## config.mk

```make
export PLATFORM = ihp-sg13g2
export DESIGN_NAME = ikaopll_slot_sequencer
export DESIGN_NICKNAME = d
export VERILOG_FILES = /design/src/rtl/ikaopll_pkg.sv /design/src/rtl/ikaopll_rst_stretch.sv /design/src/rtl/ikaopll_slot_sequencer.sv
export SDC_FILE = /design/constraint.sdc
export NUM_CORES = 1
export LEC_CHECK = 0
export BUFFER_PORTS_ARGS = -buffer_cell sg13g2_buf_2
export CORE_AREA = 22 22 85 88
export DETAILED_ROUTE_END_ITERATION = 6
export DIE_AREA = 0 0 107 110
export GPL_TIMING_DRIVEN = 0
export PLACE_DENSITY = 0.8
export SLEW_MARGIN = 20
export SYNTH_ARGS = -nofsm -noshare
export SYNTH_HDL_FRONTEND = slang
export SYNTH_SLANG_ARGS = --single-unit
```

## constraint.sdc

```tcl
create_clock -name i_EMUCLK -period 1.3 [get_ports i_EMUCLK]
set_clock_uncertainty 0.15 [all_clocks]
set_input_delay 0.195 -clock i_EMUCLK [delete_from_list [all_inputs] [get_ports i_EMUCLK]]
set_output_delay 0.195 -clock i_EMUCLK [all_outputs]
set_load 0.02 [all_outputs]
```

## src/rtl/ikaopll_pkg.sv

```systemverilog
// Shared sizing helpers and default slot-count widths for the OPLL slot sequencer.
package ikaopll_pkg;

  // Never returns 0, so a result can always size a vector.
  function automatic int unsigned clog2(input int unsigned value);
    int unsigned w;
    w = 1;
    for (int unsigned i = 1; i < 32; i++) begin
      if ((32'd1 << i) < value) w = i + 1;
    end
    return w;
  endfunction

  localparam int unsigned NumChDefault = 9;
  localparam int unsigned SlotsDefault = 2 * NumChDefault;
  localparam int unsigned CW           = clog2(SlotsDefault);
  localparam int unsigned CHW          = clog2(NumChDefault);

  typedef logic [CW-1:0] cycle_idx_t;

endpackage

```

## src/rtl/ikaopll_rst_stretch.sv

```systemverilog
// Synchronous reset stretcher: holds the internal reset low for a number of phiM enables.
module ikaopll_rst_stretch import ikaopll_pkg::*; #(
  parameter int unsigned Target = 72
) (
  input  logic clk_i,
  input  logic ic_ni,
  input  logic phim_en_i,
  output logic mrst_no
);

  localparam int unsigned CntW = clog2(Target + 1);

  logic [CntW-1:0] cnt_q, cnt_d;
  logic            mrst_q, mrst_d;

  always_comb begin
    cnt_d  = cnt_q;
    mrst_d = mrst_q;
    if (!mrst_q && phim_en_i) begin
      if (cnt_q == CntW'(Target - 1)) mrst_d = 1'b1;
      else                            cnt_d  = cnt_q + 1'b1;
    end
  end

  always_ff @(posedge clk_i) begin
    if (!ic_ni) begin
      cnt_q  <= '0;
      mrst_q <= 1'b0;
    end else begin
      cnt_q  <= cnt_d;
      mrst_q <= mrst_d;
    end
  end

  assign mrst_no = mrst_q;

endmodule

```

## src/rtl/ikaopll_slot_sequencer.sv

```systemverilog
// Slot/timing sequencer: phiM -> phi1 enables, operator slot counter, per-slot output windows.
module ikaopll_slot_sequencer import ikaopll_pkg::*; #(
  parameter int unsigned PRESCALE    = 4,
  parameter int unsigned NUM_CH      = 9,
  parameter int unsigned RHY_CH      = 3,
  parameter bit          FAST_RESET  = 1'b0,
  parameter int unsigned RST_STRETCH = 72,
  parameter int unsigned CYC_W       = clog2(2 * NUM_CH),
  parameter int unsigned CH_W        = clog2(NUM_CH)
) (
  input  logic             i_EMUCLK,
  input  logic             i_IC_n,
  input  logic             i_phiM_PCEN_n,
  input  logic             i_RHYTHM_EN,
  output logic             o_phi1_PCEN_n,
  output logic             o_phi1_NCEN_n,
  output logic             o_DAC_EN,
  output logic             o_MRST_n,
  output logic [CYC_W-1:0] o_CYCLE,
  output logic [CH_W-1:0]  o_CH,
  output logic             o_MnC_SEL,
  output logic             o_CYCLE_00,
  output logic             o_RHYTHM_ACT,
  output logic             o_MO_CTRL,
  output logic             o_RO_CTRL,
  output logic             o_MO_SAMPLE,
  output logic             o_RO_SAMPLE
);

  localparam int unsigned Slots    = 2 * NUM_CH;
  localparam int unsigned PW       = clog2(PRESCALE);
  localparam int unsigned RhyFirst = NUM_CH - RHY_CH;

  logic             phim_en, mrst_n, en, ncen, pcen;
  logic [PW-1:0]    pre_q, pre_d;
  logic [CYC_W-1:0] cyc_q, cyc_d;
  logic [CH_W-1:0]  nxt_ch;
  logic             rhy_q, rhy_d, mo_q, mo_d, ro_q, ro_d, rhy_slot;

  assign phim_en = ~i_phiM_PCEN_n;

  ikaopll_rst_stretch #(
    .Target (FAST_RESET ? 2 : RST_STRETCH)
  ) u_rst_stretch (
    .clk_i     (i_EMUCLK),
    .ic_ni     (i_IC_n),
    .phim_en_i (phim_en),
    .mrst_no   (mrst_n)
  );

  // Everything is frozen until the stretched reset releases.
  assign en   = phim_en & mrst_n;
  assign ncen = en & (pre_q == '0);
  assign pcen = en & (pre_q == PW'(PRESCALE / 2));

  always_comb begin
    pre_d    = pre_q;
    cyc_d    = cyc_q;
    rhy_d    = rhy_q;
    mo_d     = mo_q;
    ro_d     = ro_q;
    nxt_ch   = '0;
    rhy_slot = 1'b0;
    if (en) pre_d = (pre_q == PW'(PRESCALE - 1)) ? '0 : pre_q + 1'b1;
    if (ncen) begin
      if (cyc_q == CYC_W'(Slots - 1)) begin
        cyc_d = '0;
        rhy_d = i_RHYTHM_EN;
      end else begin
        cyc_d = cyc_q + 1'b1;
      end
      // Decode the slot being entered with the rhythm mode of the frame it belongs to.
      nxt_ch   = CH_W'(cyc_d >> 1);
      rhy_slot = rhy_d & (32'(nxt_ch) >= RhyFirst);
      mo_d     = cyc_d[0] & ~rhy_slot;
      ro_d     = cyc_d[0] & rhy_slot;
    end
  end

  always_ff @(posedge i_EMUCLK) begin
    if (!i_IC_n) begin
      pre_q <= '0;
      cyc_q <= '0;
      rhy_q <= 1'b0;
      mo_q  <= 1'b0;
      ro_q  <= 1'b0;
    end else begin
      pre_q <= pre_d;
      cyc_q <= cyc_d;
      rhy_q <= rhy_d;
      mo_q  <= mo_d;
      ro_q  <= ro_d;
    end
  end

  assign o_phi1_NCEN_n = ~ncen;
  assign o_phi1_PCEN_n = ~pcen;
  assign o_DAC_EN      = ncen;
  assign o_MRST_n      = mrst_n;
  assign o_CYCLE       = cyc_q;
  assign o_CH          = CH_W'(cyc_q >> 1);
  assign o_MnC_SEL     = cyc_q[0];
  assign o_CYCLE_00    = (cyc_q == '0);
  assign o_RHYTHM_ACT  = rhy_q;
  assign o_MO_CTRL     = mo_q;
  assign o_RO_CTRL     = ro_q;
  assign o_MO_SAMPLE   = ncen & mo_q;
  assign o_RO_SAMPLE   = ncen & ro_q;

endmodule

```

==> results of run 1 <==
[power groups by stage]
| stage | logic [W] | clock network [W] | registers, W |
|---|---|---|---|
| final | 0.0000248 | 0.000205 | 0.000754 |
| after global routing | 0.0000293 | 0.000234 | 0.000753 |
| after CTS | 0.0000241 | 0.000214 | 0.000754 |
| after detailed placement | 0.0000239 | 0 | 0.000767 |
| after global placement | 0.0000228 | 0 | 0.000766 |
| after floorplan | 0.0000150 | 0 | 0.000766 |
[layout make-up]
type / count / area [sq um] / area share [%]
sequential: 18 / 883.6 / 37.38
multi-input combinational: 80 / 811.0 / 34.31
timing repair buffer: 36 / 361.1 / 15.27
tie: 18 / 130.6 / 5.526
buffer: 7 / 67.13 / 2.840
inverter: 9 / 54.43 / 2.302
clock buffer: 5 / 45.36 / 1.919
clock inverter: 2 / 10.89 / 0.4605
[routing by layer]
metal / vias up / wire, um
Metal3: 18 / 1549
Metal1: 506 / -
Metal4: 0 / 78
Metal2: 386 / 1869
Metal5: - / 0
[cells in the mapped netlist, drive strengths merged (2+ instances only)]
library cell   n  area share [%]
buf            7             3.7
dfrbpq        18              48
and2           9             4.5
xnor2          3             2.4
o21ai          5             2.5
xor2           4             3.2
inv            9             3.0
nand3          5             2.5
nor2          12             5.2
nand4          8             4.8
or3            3             2.1
a21o           2             1.4
a21oi         11             5.5
nor3           3             1.5
nand2          8             3.4
[cell families (layout without fill, tap and decap cells)]
logic type,after synthesis,count (layout),share of synthesized area [%]
AND/OR/NAND/NOR,52,52,27.19
AO/OA/AOI/OAI,20,20,10.76
flip-flops,18,18,48.41
buffers and inverters,16,59,6.673
XOR/XNOR,7,7,5.578
other,1,18,0.3984
multiplexers,1,1,0.9960
[worst max-delay path by stage]
stage | from | end | slack, ns
finish | u_rst_stretch.mrst_no$_SDFFE_PN0P_ | o_RO_SAMPLE | 0.05
detailed placement | u_rst_stretch.mrst_no$_SDFFE_PN0P_ | o_MO_SAMPLE | 0.05
global placement | i_phiM_PCEN_n | o_MO_SAMPLE | 0.15
CTS | u_rst_stretch.mrst_no$_SDFFE_PN0P_ | o_MO_SAMPLE | 0.006
global route | u_rst_stretch.mrst_no$_SDFFE_PN0P_ | o_RO_SAMPLE | -0.01
floorplan | u_rst_stretch.mrst_no$_SDFFE_PN0P_ | o_MO_SAMPLE | 0.11
[what timing repair did]
action,in CTS,in global routing
hold endpoints to repair,0,0
hold buffers,0,0
gates resized for setup,3,8
pin swaps,0,1
endpoints found under the setup margin,5,5
setup buffers,3,5
[state kept, by name, summed over array words and instances (netlist names)]
name / cells
o_CYCLE: 5
u_rst_stretch.mrst_no: 1
o_RHYTHM_ACT: 1
u_rst_stretch.cnt_q: 7
o_RO_CTRL: 1
pre_q: 2
o_MO_CTRL: 1
[per-stage QoR]
stage / instance area [sq um] / hold slack (ns) / worst slack (ns) / setup TNS [ns]
after global routing: 2364 / 0.03264 / -0.01229 / -0.03066
after detailed placement: 2190 / 0.1386 / 0.05137 / 0
final: 2364 / 0.03831 / 0.05222 / 0
after CTS: 2277 / 0.03229 / 0.005969 / 0
after global placement: 2154 / 0.1371 / 0.1479 / 0
after floorplan: 1945 / 0.1220 / 0.1149 / 0
[worst register-to-register path: stages (launching register included)]
cell,delay [ns]
dfrbpq_1,0.22
buf_8,0.09
buf_2,0.11
and2_1,0.11
nand2_1,0.11
mux2_1,0.18
a21o_1,0.11
==> reports/results.ini, run 1 <==
[routing]
wl_per_cell_um = 19.98
viasPerCell = 5.200
drc = 0
first_pass_iters = 4
vias = 910
detail_route.iter0.violations = 70
detail-route-antenna-nets = 0
drt-total-wl_um = 3497

[hold_path]
holdPathEnd = u_rst_stretch.cnt_q[0]$_SDFFE_PN0P_
hp-start = i_IC_n
hp-class = primary input to register
hold_path_depth = 3

[timing]
slew_headroom_pct = 91.14
rsz0062_at_grt = true
final-max-slew-violation-count = 0
fanout_violations = 0
hold_violations = 0
post-route-min-period_ns = 1.248
tightestPinTransition_ns = 0.2223
max_freq_ghz = 0.8014
post-route-period-util_pct = 95.98
setup_violations = 0

[floorplanning]
rows = 17
core_area_sq_um = 4041
fp.dieH_um = 110
dieArea_sq_um = 11770
dieWidth_um = 107
start_util_pct = 45.08
taps = 0
ioPinCount = 24

[clock_tree]
clk_pin_slew_ns = 0.06
cts.sinks = 18
clock_latency_ns = 0.19
tritoncts = done
cts_buffers = 5
cts.htree.levels = 2
clockBufferDepth = 2
root_buffer = buf_2

[setup_path]
slowest_delay_ns = 0.20
crit_buf_inv = 3
start_kind = register
crit_fanout = 5
cp_num_cells = 6
reg2reg_to = o_RO_CTRL$_SDFFE_PN0P_
crit_type = register to output port
crit_required_ns = 0.95
worst_path_most_repeated_cell = buf_8
end_kind = output port
r2r_slack_ns = 0.11
cp.arrival_ns = 0.90
cp_cell_sequence = nor2b_2, buf_8, nand2_2, inv_4, and2_1, buf_8
critPathTopFamily = simple AND/OR/NAND/NOR gates
slowest_stage = dfrbpq_2
r2r_cells = 6
r2r_start = o_CYCLE[0]$_SDFFE_PN0P_

[power_and_ir_drop]
power_frac_clock_pct = 20.9
p_seq_share_pct = 76.6
power.density_nw_per_um2 = 416.4
switching_share_pct = 14.91
power_frac_comb_pct = 2.5
total_power_w = 0.0009844
p_sw_w = 0.0001468
p_int_w = 0.0008375
p_leak_nw = 115.7
peakVddDrop_v = 0.003054

[layout]
stdcell_count = 175
antennaDiodeCount = 0
layout_commonest_cell = buf_2
drive_gt1_share_pct = 23.43
area_growth_pct = 29.78
fin_util_pct = 58.51
fin_nets = 179
most-common-layout-cells = buf_2 (29), tiehi (18), dfrbpq_1 (17), buf_1 (14), a21oi_1 (11)
fill_cells = 227

[grt]
overflow = 0
gr-usage-metal2_pct = 10.70
top_usage_layer = Metal2
grt_pass1_vias = 915
use_metal3_pct = 6.975
antenna_found_initial = 0
track_usage_pct = 4.322
metal4_usage_pct = 0
grt_pass1_wl_um = 5479
grt_max_degree = 9

[synth]
ys_seq_elements = 18
synthesis.area_sq_um = 1822
ys_warn_count = 1
ys_seq_area_share_pct = 48.41
ys_types = 27
synthCells = 115
syn_avg_cell_area_sq_um = 15.84
synth-main-ff-cell = dfrbpq_1

[placed_design]
place_inst = 160
dpl.hpwl_um = 2630
io_buffers = 23
gp_congestion = 0.4920

[job]
drv_cap = 0

[run_status]
status = complete, no violations

(Power assumes the default switching activity.)
==> inputs of run 2 (changes only) <==
--- a/config.mk
+++ b/config.mk
@@ -6,9 +6,9 @@
 export NUM_CORES = 1
 export LEC_CHECK = 0
 export BUFFER_PORTS_ARGS = -buffer_cell sg13g2_buf_2
-export CORE_AREA = 22 22 85 88
+export CORE_AREA = 20 20 83 86
 export DETAILED_ROUTE_END_ITERATION = 6
-export DIE_AREA = 0 0 107 110
+export DIE_AREA = 0 0 103 106
 export GPL_TIMING_DRIVEN = 0
 export PLACE_DENSITY = 0.8
 export SLEW_MARGIN = 20
==> run 2 against run 1 <==
  * Total power rose by 0.21%
  * Clock-buffer cell count is the same
  * Global-route usage increased by 0.61 points
  * Combinational power is 4% higher
  * Largest cell class unchanged
==> reports/results.ini, run 2 (synthesis gave the netlist of run 1 again) <==
[placed_design]
dpl_cell_area_sq_um = 2190  ; unchanged
io_buffers = 23  ; unchanged
dpl.hpwl_um = 2659  ; +1.1%
gp_congestion = 0.5394  ; +9.6%
place_inst = 160  ; unchanged

[grt]
grt_pass1_wl_um = 5781  ; +5.5%
overflow = 0  ; unchanged
grt_max_degree = 9  ; unchanged
track_usage_pct = 4.932  ; +0.61 points
grt_pass1_vias = 939  ; +2.6%
antenna_found_initial = 0  ; unchanged

[hold_path]
hp-class = primary input to register

[timing]
fin_hold_ws_ns = 0.04041  ; +0.002106 ns
post-route-min-period_ns = 1.237  ; -0.01051 ns
max_freq_ghz = 0.8082  ; +0.85%
final-max-slew-violation-count = 0  ; unchanged
slew_headroom_pct = 90.99  ; -0.14 points
tightestPinTransition_ns = 0.2259  ; +0.003636 ns
fanout_violations = 0  ; unchanged
setup_violations = 0  ; unchanged
hold_violations = 0  ; unchanged
post-route-period-util_pct = 95.17  ; -0.81 points

[layout]
antennaDiodeCount = 0  ; unchanged
fin_nets = 184  ; +2.8%
layout_commonest_cell = buf_2
stdcell_count = 180  ; +2.9%
area_growth_pct = 29.78  ; unchanged
most-common-layout-cells = buf_2 (31), buf_1 (20), tiehi (18), dfrbpq_1 (17), a21oi_1 (11)
fill_cells = 213  ; -6.2%
final_area_sq_um = 2364  ; unchanged
largest_reg_flops = 7  ; unchanged
fin_util_pct = 62.64  ; +4.1 points
top_register = u_rst_stretch.cnt_q
drive_gt1_share_pct = 22.22  ; -1.2 points

[routing]
wl_per_cell_um = 20.49  ; +2.5%
viasPerCell = 5.539  ; +6.5%
drc = 0  ; unchanged
drt-total-wl_um = 3688  ; +5.5%
vias = 997  ; +9.6%
detail_route.iter0.violations = 81  ; +16%
detail-route-antenna-nets = 0  ; unchanged
first_pass_iters = 4  ; unchanged

[setup_path]
crit_type = register to output port
critPathTopFamily = simple AND/OR/NAND/NOR gates
crit_required_ns = 0.95  ; about the same
cp.arrival_ns = 0.89  ; about the same
slowest_delay_ns = 0.22  ; +0.02 ns
slowest_stage = dfrbpq_1
crit_fanout = 7  ; +2
end_kind = output port
cp_cell_sequence = nor2_2, nand2_2, inv_4, and2_1, buf_2
start_kind = register
crit_buf_inv = 2  ; -1

[power_and_ir_drop]
p_leak_nw = 97.73  ; -16%
power.density_nw_per_um2 = 417.3  ; +0.21%
peakVddDrop_v = 0.003011  ; -1.4%
total_power_w = 0.0009865  ; +0.21%

[floorplanning]
start_util_pct = 48.27  ; +3.2 points
fp.dieH_um = 106  ; -3.6%
dieArea_sq_um = 10920  ; -7.2%
core_area_sq_um = 3774  ; -6.6%
rows = 16  ; -1
ioPinCount = 24  ; unchanged
taps = 0  ; unchanged
dieWidth_um = 103  ; -3.7%

[clock_tree]
cts_buffers = 5  ; unchanged
clockBufferDepth = 2  ; unchanged
clk_pin_slew_ns = 0.06  ; about the same
tritoncts = done
postCtsHoldBufs = 0  ; unchanged
cts.htree.levels = 2  ; unchanged
cts.sinks = 18  ; unchanged
clock_latency_ns = 0.19  ; about the same
root_buffer = buf_2

[job]
drv_cap = 0  ; unchanged

[run_status]
status = complete, no violations

==> run 2: metrics by stage <==
| step | setup slack [ns] | setup TNS [ns] |
|---|---|---|
| 2_1_floorplan | 0.1149 | 0 |
| 3_3_place_gp | 0.1333 | 0 |
| 3_5_place_dp | 0.03155 | 0 |
| 4_1_cts | 0.01148 | 0 |
| 5_1_grt | -0.003225 | -0.005124 |
| 6_report | 0.06273 | 0 |
==> run 2: area by class of cell <==
| type | instances | area [sq um] | share of cell area [%] |
|---|---|---|---|
| sequential | 18 | 883.6 | 37.38 |
| buffer | 7 | 67.13 | 2.840 |
| multi-input combinational | 80 | 811.0 | 34.31 |
| timing repair buffer | 41 | 361.1 | 15.27 |
| clock inverter | 2 | 10.89 | 0.4605 |
| clock buffer | 5 | 45.36 | 1.919 |
| tie | 18 | 130.6 | 5.526 |
| inverter | 9 | 54.43 | 2.302 |
==> run 2: power by group <==
part,internal [W],switching (W),total [W]
sequential,0.000750,0.00000459,0.000754
clock,0.0000811,0.000125,0.000207
combinational,0.00000651,0.0000191,0.0000257
==> run 2: worst paths after layout <==
| check | end | cells past startpoint | slack, ns | startpoint |
|---|---|---|---|---|
| worst max-delay path | o_MO_SAMPLE | 5 | 0.06 | pre_q[1]$_SDFFE_PN0P_ |
| worst max register to register | o_MO_CTRL$_SDFFE_PN0P_ | 6 | 0.09 | o_CYCLE[0]$_SDFFE_PN0P_ |
| worst min-delay path | o_RHYTHM_ACT$_SDFFE_PN0P_ | 3 | 0.04 | i_RHYTHM_EN |
| worst min register to register | u_rst_stretch.cnt_q[2]$_SDFFE_PN0P_ | 2 | 0.17 | u_rst_stretch.cnt_q[2]$_SDFFE_PN0P_ |
==> run 2: repair_timing <==
action | 4_1_cts | 5_1_grt
hold endpoints to repair | 0 | 0
setup buffers | 6 | 8
pin swaps | 0 | 2
cloned | 0 | 0
setup endpoints to repair | 5 | 7
gates resized for setup | 4 | 4
==> run 2: routing by layer <==
| metal | GRT usage (%) | wire, um | vias to the layer above |
|---|---|---|---|
| Metal5 | 0 | 0 | - |
| Metal1 | - | - | 516 |
| Metal4 | 0 | 106 | 0 |
| Metal3 | 7.242 | 1717 | 25 |
| Metal2 | 13.43 | 1864 | 456 |
==> run 2: worst reg2reg max path: stages (launching register included) <==
cell,delay [ns]
dfrbpq_1,0.22
buf_8,0.09
buf_2,0.12
and2_1,0.12
nand2_1,0.12
mux2_1,0.17
a22oi_1,0.10
